[src/rtl/cla_seq_pkg.sv]
// rtl/cla_seq_pkg.sv - shared constants, state encoding and index-width helper for the multi-precision CLA sequencer
package cla_seq_pkg;

    // Width of the shared carry-lookahead datapath
    localparam int CLA_W = 16;

    typedef enum logic [1:0] {
        ST_IDLE = 2'd0,
        ST_RUN  = 2'd1,
        ST_DONE = 2'd2
    } state_e;

    // Ceiling log2 with a floor of one bit so a single-word build still has a legal index register
    function automatic int clog2(input int words);
        int w;
        w = 1;
        while ((1 << w) < words) begin
            w = w + 1;
        end
        return w;
    endfunction

endpackage

[src/rtl/cla16_mp_sequencer_cla16.sv]
// rtl/cla16_mp_sequencer_cla16.sv - 16-bit carry-lookahead adder, four 4-bit groups with a lookahead carry unit
module cla16_mp_sequencer_cla16
    import cla_seq_pkg::*;
(
    input  logic [CLA_W-1:0] a_i,
    input  logic [CLA_W-1:0] b_i,
    input  logic             c_i,
    output logic [CLA_W-1:0] s_o,
    output logic             c_o
);

    logic [CLA_W-1:0] g;
    logic [CLA_W-1:0] p;
    logic [3:0]       grp_g;
    logic [3:0]       grp_p;
    logic [4:0]       grp_c;

    // Bit generate/propagate and per-group generate/propagate terms
    always_comb begin
        g     = a_i & b_i;
        p     = a_i ^ b_i;
        grp_g = '0;
        grp_p = '0;
        for (int k = 0; k < 4; k++) begin
            logic gk;
            logic pk;
            gk = 1'b0;
            pk = 1'b1;
            for (int i = 0; i < 4; i++) begin
                gk = g[4*k+i] | (p[4*k+i] & gk);
                pk = pk & p[4*k+i];
            end
            grp_g[k] = gk;
            grp_p[k] = pk;
        end
    end

    // Lookahead carry unit: every group carry-in is a flat function of c_i and the group terms
    always_comb begin
        grp_c[0] = c_i;
        grp_c[1] = grp_g[0] | (grp_p[0] & c_i);
        grp_c[2] = grp_g[1] | (grp_p[1] & grp_g[0]) | (grp_p[1] & grp_p[0] & c_i);
        grp_c[3] = grp_g[2] | (grp_p[2] & grp_g[1]) | (grp_p[2] & grp_p[1] & grp_g[0])
                 | (grp_p[2] & grp_p[1] & grp_p[0] & c_i);
        grp_c[4] = grp_g[3] | (grp_p[3] & grp_g[2]) | (grp_p[3] & grp_p[2] & grp_g[1])
                 | (grp_p[3] & grp_p[2] & grp_p[1] & grp_g[0])
                 | (grp_p[3] & grp_p[2] & grp_p[1] & grp_p[0] & c_i);
    end

    // Sum bits: carries inside each 4-bit group start from the lookahead group carry
    always_comb begin
        s_o = '0;
        for (int k = 0; k < 4; k++) begin
            logic cc;
            cc = grp_c[k];
            for (int i = 0; i < 4; i++) begin
                s_o[4*k+i] = p[4*k+i] ^ cc;
                cc = g[4*k+i] | (p[4*k+i] & cc);
            end
        end
    end

    assign c_o = grp_c[4];

endmodule

[src/rtl/cla16_mp_sequencer.sv]
// rtl/cla16_mp_sequencer.sv - word-serial multi-precision adder around one CLA16; CLA_SEQ_SUB_EN adds a subtract mode
module cla16_mp_sequencer
    import cla_seq_pkg::*;
#(
    parameter int WORDS = 4
) (
    input  logic                   clk,
    input  logic                   rst_n,
    input  logic                   start_valid,
    output logic                   start_ready,
    input  logic [CLA_W*WORDS-1:0] a,
    input  logic [CLA_W*WORDS-1:0] b,
    input  logic                   carry_in,
`ifdef CLA_SEQ_SUB_EN
    input  logic                   sub,
`endif
    output logic                   res_valid,
    input  logic                   res_ready,
    output logic [CLA_W*WORDS-1:0] sum,
    output logic                   carry_out,
    output logic                   busy
);

    localparam int N  = CLA_W * WORDS;
    localparam int IW = clog2(WORDS);
    localparam logic [IW-1:0] LAST_IDX = IW'(WORDS - 1);

    state_e           state_q;
    state_e           state_d;
    logic [IW-1:0]    idx_q;
    logic             carry_q;
    logic [N-1:0]     a_q;
    logic [N-1:0]     b_q;
    logic [N-1:0]     sum_q;
    logic             cout_q;
`ifdef CLA_SEQ_SUB_EN
    logic             sub_q;
`endif

    logic             accept;
    logic             step;
    logic             last_word;
    logic             init_carry;
    int               word_base;
    logic [CLA_W-1:0] a_word;
    logic [CLA_W-1:0] b_word;
    logic [CLA_W-1:0] cla_sum;
    logic             cla_cout;

    // Word select for the current index; subtract mode feeds inverted B words
    always_comb begin
        word_base = int'(idx_q) * CLA_W;
        a_word    = a_q[word_base +: CLA_W];
`ifdef CLA_SEQ_SUB_EN
        b_word     = sub_q ? ~b_q[word_base +: CLA_W] : b_q[word_base +: CLA_W];
        init_carry = sub ? 1'b1 : carry_in;
`else
        b_word     = b_q[word_base +: CLA_W];
        init_carry = carry_in;
`endif
    end

    cla16_mp_sequencer_cla16 u_cla16 (
        .a_i (a_word),
        .b_i (b_word),
        .c_i (carry_q),
        .s_o (cla_sum),
        .c_o (cla_cout)
    );

    // State register
    always_ff @(posedge clk or negedge rst_n) begin
        if (!rst_n) begin
            state_q <= ST_IDLE;
        end else begin
            state_q <= state_d;
        end
    end

    // Next state and datapath strobes: accept only in IDLE, one word per RUN cycle, hold in DONE
    always_comb begin
        state_d   = state_q;
        accept    = 1'b0;
        step      = 1'b0;
        last_word = (idx_q == LAST_IDX);
        case (state_q)
            ST_IDLE: begin
                if (start_valid) begin
                    accept  = 1'b1;
                    state_d = ST_RUN;
                end
            end
            ST_RUN: begin
                step = 1'b1;
                if (last_word) begin
                    state_d = ST_DONE;
                end
            end
            ST_DONE: begin
                if (res_ready) begin
                    state_d = ST_IDLE;
                end
            end
            default: state_d = ST_IDLE;
        endcase
    end

    // Operand latch, word-serial sum write-back and the carry chain between words
    always_ff @(posedge clk or negedge rst_n) begin
        if (!rst_n) begin
            idx_q   <= '0;
            carry_q <= 1'b0;
            a_q     <= '0;
            b_q     <= '0;
            sum_q   <= '0;
            cout_q  <= 1'b0;
`ifdef CLA_SEQ_SUB_EN
            sub_q   <= 1'b0;
`endif
        end else if (accept) begin
            a_q     <= a;
            b_q     <= b;
            carry_q <= init_carry;
            idx_q   <= '0;
`ifdef CLA_SEQ_SUB_EN
            sub_q   <= sub;
`endif
        end else if (step) begin
            sum_q[word_base +: CLA_W] <= cla_sum;
            carry_q                   <= cla_cout;
            idx_q                     <= last_word ? '0 : idx_q + IW'(1);
            if (last_word) begin
                cout_q <= cla_cout;
            end
        end
    end

    assign start_ready = (state_q == ST_IDLE);
    assign res_valid   = (state_q == ST_DONE);
    assign busy        = (state_q != ST_IDLE);
    assign sum         = sum_q;
    assign carry_out   = cout_q;

endmodule

[config.mk]
export PLATFORM = asap7
export DESIGN_NAME = cla16_mp_sequencer
export DESIGN_NICKNAME = d
export VERILOG_FILES = /design/src/rtl/cla_seq_pkg.sv /design/src/rtl/cla16_mp_sequencer_cla16.sv /design/src/rtl/cla16_mp_sequencer.sv
export SDC_FILE = /design/constraint.sdc
export NUM_CORES = 1
export LEC_CHECK = 0
export BUFFER_PORTS_ARGS = -buffer_cell BUFx2_ASAP7_75t_R
export CAP_MARGIN = 30
export CORE_ASPECT_RATIO = 0.75
export CORE_MARGIN = 1
export CORE_UTILIZATION = 53
export CORNER = TC
export CTS_CLUSTER_SIZE = 12
export DETAILED_ROUTE_END_ITERATION = 10
export HOLD_SLACK_MARGIN = 5.0
export PLACE_DENSITY_LB_ADDON = 0.2
export RECOVER_POWER = 50
export SLEW_MARGIN = 25
export SYNTH_ARGS = -nofsm -noshare
export SYNTH_HDL_FRONTEND = slang
export SYNTH_SLANG_ARGS = --single-unit
export TNS_END_PERCENT = 1
[constraint.sdc]
# times in ps, capacitances in fF
create_clock -name clk -period 970 [get_ports clk]
set_input_delay 145.5 -clock clk [delete_from_list [all_inputs] [get_ports clk]]
set_output_delay 145.5 -clock clk [all_outputs]
set_load 2 [all_outputs]
; Word-level counts from Yosys, hierarchy flattened
; Cells that the tools add are included.
[totals]
rom_bits = 0
register_bits = 198
elab_cells = 143
n_memories = 0
latchBits = 0
mem_bits_rw = 0
inputBits = 133
output_inout_bits = 68
[op_classes]
n_bitwise = 105
n_div = 0
n_lt_le_gt_ge = 0
shifts = 4
n_eq_ne = 6
muxes = 13
multipliers = 0
reduce_logical = 6
n_addsub = 2
[ops]
columns = cell, count
row1 = variable part select 64 x 7 -> 16 bit, 2
row2 = bitwise mux 64 bit, 1
row3 = "variable shift 16 x 33 -> 64 bit, first input constant", 1
row4 = variable part select 16 x 33 -> 64 bit, 1
row5 = bitwise AND 1 bit, 52
row6 = OR 1 bit, 34
row7 = negator 6 -> 33 bit, 1
row8 = bitwise AND 16 bit, 1
row9 = XOR 1 bit, 16
row10 = XOR 16 bit, 1
row11 = 2-to-1 mux 2 bit, 6
row12 = one-hot mux 2 bit (3 select lines), 1
row13 = AND reduction 3 bit, 2
row14 = 2-to-1 mux 1 bit, 5
row15 = "== test 2 bit, second input constant", 2
row16 = "inequality test 2 bit, second input constant", 2
row17 = nonzero test 2 bit, 2
row18 = "adder 2 x 1 -> 2 bit, second input constant", 1
row19 = "== test 2 x 1 -> 1 bit, second input constant", 1
row20 = logical NOT 2 bit, 1
row21 = "inequality test 2 x 1 -> 1 bit, second input constant", 1
row22 = AND reduction 2 bit, 1
row23 = inverter 1 bit, 1

; Logic depth before layout (Yosys ltp)
[logic_depth]
depth_word = 21
depth_mapped = 16
depth_no_buf = 13

; Modules after synthesis
; From an unflattened synthesis, not the netlist that was laid out.
[unflattened]
hier_cells = 1018
area_unflattened_um2 = 150.568
[modules_own_cells]
columns = module, n_inst, cells_each, area_each_um2, seq_area_each_um2
row1 = cla16_mp_sequencer, 1, 944, 141.222, 75.058
row2 = cla16_mp_sequencer_cla16, 1, 74, 9.346, 0.000

; Worst setup path after synthesis
; Ideal clock, no wire load.
[synth_path]
path_type = register -> register
start = reg idx_q[1]
end = reg sum_q[13], in the netlist sum[13]
slack_ps = 434.2
stages_incl_launch_ff = 16
arrival_ps = 516.9
n_path_buf = 3
period_less_slack_ps = 535.8
setup_time_ps = 18.8
required_time_ps = 951.2
cell_sequence = DFFASRHQNx1 BUFx12f BUFx12f NAND2x1 OA211x2 OA22x2 OR5x1 OA211x2 BUFx6f AO211x2 OA21x2 FAx1 INVx1 FAx1 NAND2x1 OA21x2
[synth_between]
elab_chain_len = 21
[synth_lines]
columns = element, line
row1 = start: declaration, cla16_mp_sequencer.sv:30  ; logic [IW-1:0] idx_q;
row2 = start signal: assignment, cla16_mp_sequencer.sv:131  ; idx_q <= last_word ? '0 : idx_q + IW'(1);
row3 = "variable part select 64 x 7 -> 16 bit, on equally long branches", "cla16_mp_sequencer.sv:53, cla16_mp_sequencer.sv:58"
row4 = XOR 16 bit / bitwise AND 16 bit (equally long branches), "cla16_mp_sequencer_cla16.sv:21, cla16_mp_sequencer_cla16.sv:20"
row5 = bitwise AND 1 bit, cla16_mp_sequencer_cla16.sv:30  ; gk = g[4*k+i] | (p[4*k+i] & gk);
row6 = OR 1 bit, cla16_mp_sequencer_cla16.sv:30
row7 = bitwise AND 1 bit, cla16_mp_sequencer_cla16.sv:30
row8 = OR 1 bit, cla16_mp_sequencer_cla16.sv:30
row9 = bitwise AND 1 bit, cla16_mp_sequencer_cla16.sv:30
row10 = OR 1 bit, cla16_mp_sequencer_cla16.sv:30
row11 = (+5 left out), --
row12 = OR 1 bit, cla16_mp_sequencer_cla16.sv:58  ; cc = g[4*k+i] | (p[4*k+i] & cc);
row13 = bitwise AND 1 bit, cla16_mp_sequencer_cla16.sv:58
row14 = OR 1 bit, cla16_mp_sequencer_cla16.sv:58
row15 = bitwise AND 1 bit, cla16_mp_sequencer_cla16.sv:58
row16 = OR 1 bit, cla16_mp_sequencer_cla16.sv:58
row17 = XOR 1 bit, cla16_mp_sequencer_cla16.sv:57  ; s_o[4*k+i] = p[4*k+i] ^ cc;
row18 = variable part select 16 x 33 -> 64 bit, cla16_mp_sequencer.sv:129  ; sum_q[word_base +: CLA_W] <= cla_sum;
row19 = bitwise mux 64 bit (*), cla16_mp_sequencer.sv:129
row20 = end signal: indexed assignment, cla16_mp_sequencer.sv:129
row21 = end: declaration, cla16_mp_sequencer.sv:34  ; logic [N-1:0] sum_q;
; Every way passes the cells marked *; elsewhere a longest branch is shown, timed or not.
; A chain may end at the register's enable or synchronous reset.

; Final worst setup path
[layout_path]
start = reg idx_q[1]
end = reg sum_q[46], in the netlist sum[46]
; Same word-level chain as after synthesis.

==> results.yml <==
drt:
  route.m4.wl_microns: 470
  route.vias.total: 10570
  drc: 0
  drt-pass1-iter-count: 4
  detail-route-antenna-nets: 0
  wl_per_cell_microns: 2.227
  m2Wirelength_mm: 1.346
  wl_m3_mm: 1.429
  post_drt_via_cell_ratio: 6.981
  total_routed_wirelength_mm: 3.372
  drt_iter0_markers: 353
yosys:
  post_synthesis_sequential_element_count: 198
  synth_async_sr_flop_share: 1.000
  synth_top_area_share: 0.5007
  synth_ff_type: "DFFASRHQNx1_ASAP7_75t_R"
  netlist-cell-type-count: 33
  synthesized_instance_count: 1038
  cell_area_synth_sq_um: 149.9
  postSynthAreaPerCell_sq_um: 0.1444
  synth_top_area_cell: "DFFASRHQNx1_ASAP7_75t_R"
  seq_area_frac_synth: 0.5007
  synthTopCellsByArea: "DFFASRHQNx1_ASAP7_75t_R (50%), AO21x1_ASAP7_75t_R (10%), NOR2x1_ASAP7_75t_R (8.3%)"
  synthesis.yosys.warnings: 1
final_layout:
  n_antenna_cell: 0
  final_nets: 1542
  areaGrowthSynthToFinish_pct: 17.54
  fraction_of_layout_instances_using_a_drive_strength_above_1: 0.3089
floorplanning:
  fp.dieArea_sq_um: 354.8
  area_of_the_core_region_sq_um: 277.4
  top_ports: 201
  die_h_microns: 16.56
  initial_cell_density_of_the_core: 0.5403
  die_width_microns: 21.42
  num_rows: 53
sta:
  grt_setup_unrepaired: "no"
  final.period_utilization: 0.6939
  hold_viol_final: 0
  slew_violations: 166
  min_period_ps: 673.1
  slew_headroom: -0.2471
  timing.final.setup_violations: 0
  clock_skew_ps: 7.125
  tightest_slew_ps: 399.1
  maxClockFrequency_ghz: 1.486
  timing.setup.tns_ps: 0
clock_tree:
  clk_path_buf_depth: 2
  clock_latency_ps: 87
  post_cts.repair.setup_buffers: 0
  clock_tree_from_tritoncts: "built"
  clkSinkCount: 198
  cts_htree_levels: 4
  cts_repair_resize_count: 0
  clkTransAtPathRegs_ps: 17
  holdBufCountCts: 0
  total_cts_buffers: 17
  clock-root-buffer: "BUFx4_ASAP7_75t_R"
placement:
  dpl_wire_length_mm: 2.477
  io_buffer_count: 200
  finalWeightedCongestion: 0.5955
global_route:
  gr-total-overflow: 0
  grt_overall_usage: 0.1140
  grt_start_max_net_pins: 193
  grt_first_pass_wirelength_mm: 5.102
  grt_pass1_vias: 9283
min_path:
  hold_crit_path_type: "reg2reg"
  hold_depth: 2
outcome:
  violations_in_the_final_reports: "slew limit"
  run_status: "complete, but fails checks"
setup_path:
  critical_path.reg2reg.startpoint: "idx_q[1]"
  worstReg2RegEnd: "sum[46]"
  worstPathMaxFanout: 70
  register_to_register_setup_slack_ps: 297
  cp_data_arrival_time_ps: 751
  cp-startpoint: "idx_q[1]"
  crit_required_ps: 1048
  setup.worst_path.class: "reg2reg"
  critical_path.endpoint: "sum[46]"
  critical_path.endpoint_type: "register"
  worst_r2r_path_depth: 14
  start_kind: "register"
run:
  max_cap_viols: 0
==> cell type report <==
cell class	instances	area (sq um)
Clock inverter	6	0.5249
Tie cell	198	8.661
Timing Repair Buffer	210	15.73
Clock buffer	24	4.316
Tap cell	106	3.091
Multi-Input combinational cell	644	63.18
Fill cell	1535	101.2
Sequential cell	198	75.06
Inverter	128	5.628
==> critical path: stages (launching register included) <==
cell,delay [ps]
DFFASRHQNx1_ASAP7_75t_R,60
BUFx3_ASAP7_75t_R,81
INVx2_ASAP7_75t_R,81
OAI21x1_ASAP7_75t_R,28
AO21x1_ASAP7_75t_R,36
OA211x2_ASAP7_75t_R,36
OA21x2_ASAP7_75t_R,25
AO211x2_ASAP7_75t_R,31
OA21x2_ASAP7_75t_R,25
FAx1_ASAP7_75t_R,16
INVx1_ASAP7_75t_R,18
FAx1_ASAP7_75t_R,26
FAx1_ASAP7_75t_R,100
AND2x2_ASAP7_75t_R,46
AO21x1_ASAP7_75t_R,23
==> through the flow <==
| step | std cells | area (sq um) | hold slack (ps) | setup slack, ps | utilization |
|---|---|---|---|---|---|
| floorplan | 1235 | 158.5 | 73.33 | 434.2 | - |
| global placement | 1480 | 170.9 | 70.15 | 320.5 | 0.6162 |
| detailed placement | 1480 | 170.9 | 69.74 | 313.0 | 0.6162 |
| CTS | 1510 | 175.8 | 70.23 | 309.8 | 0.6336 |
| global route | 1514 | 176.2 | 70.07 | 268.0 | 0.6351 |
| finish | 1514 | 176.2 | 69.50 | 296.9 | 0.6351 |
==> cells in the final DEF, fill, tap and decap left out, types with 4 or more instances in the layout <==
cell                     synthesis  layout
BUFx2_ASAP7_75t_R               53     208
DFFASRHQNx1_ASAP7_75t_R        198     198
TIEHIx1_ASAP7_75t_R              1     198
AO21x1_ASAP7_75t_R             178     178
NOR2x1_ASAP7_75t_R             143     143
INVx1_ASAP7_75t_R              126     126
NAND2x1_ASAP7_75t_R             89      89
OA211x2_ASAP7_75t_R             59      59
AND2x2_ASAP7_75t_R              44      44
OA21x2_ASAP7_75t_R              38      38
OR2x2_ASAP7_75t_R               22      22
BUFx10_ASAP7_75t_R               0      17
FAx1_ASAP7_75t_R                12      12
OR4x1_ASAP7_75t_R                9       9
OAI21x1_ASAP7_75t_R              9       9
OA22x2_ASAP7_75t_R               7       7
XNOR2x2_ASAP7_75t_R              7       7
AO211x2_ASAP7_75t_R              6       6
OR3x1_ASAP7_75t_R                4       4
XOR2x2_ASAP7_75t_R               4       4
BUFx3_ASAP7_75t_R                6       4
==> registers in the layout, summed over array words and instances (netlist names) <==
register / count
carry_out: 1
idx_q: 2
carry_q: 1
b_q: 64
a_q: 64
sum: 64
state_q: 2
==> cell families after synthesis <==
group,after synthesis,synth area share
simple gates,316,0.1856
compound gates,304,0.2069
flops,198,0.5007
buf+inv,195,0.07752
fa+ha+maj,13,0.01722
xor+xnor,11,0.01177
other cells,1,0.0002918
==> cell usage after synthesis (6+ instances only) <==
cell                     count
AO21x1_ASAP7_75t_R         178
FAx1_ASAP7_75t_R            12
BUFx2_ASAP7_75t_R           53
DFFASRHQNx1_ASAP7_75t_R    198
NAND2x1_ASAP7_75t_R         89
OA211x2_ASAP7_75t_R         59
INVx1_ASAP7_75t_R          126
OR4x1_ASAP7_75t_R            9
NOR2x1_ASAP7_75t_R         143
OAI21x1_ASAP7_75t_R          9
XNOR2x2_ASAP7_75t_R          7
OA22x2_ASAP7_75t_R           7
OR2x2_ASAP7_75t_R           22
BUFx3_ASAP7_75t_R            6
OA21x2_ASAP7_75t_R          38
AND2x2_ASAP7_75t_R          44
AO211x2_ASAP7_75t_R          6
==> metal layers <==
metal,part of all wire,GRT usage,up-vias
M6,0,0,0
M2,0.40,0.3179,5725
M3,0.42,0.1878,883
M5,0.037,0.03245,0
M4,0.14,0.03390,123
M7,0,0,-
M1,-,-,3838
==> how the worst min path moves through the flow <==
stage	startpoint	to	slack, ps
5_1_grt	a[61]	a_q[61]	70
3_3_place_gp	sum[6]	sum[6]	70
4_1_cts	sum[2]	sum[2]	70
3_5_place_dp	sum[42]	sum[42]	70
6_report	sum[2]	sum[2]	69
2_1_floorplan	b_q[36]	b_q[36]	73
Power is not shown: default switching activity piles up to over one toggle a cycle in this logic, so the estimate is an artifact.
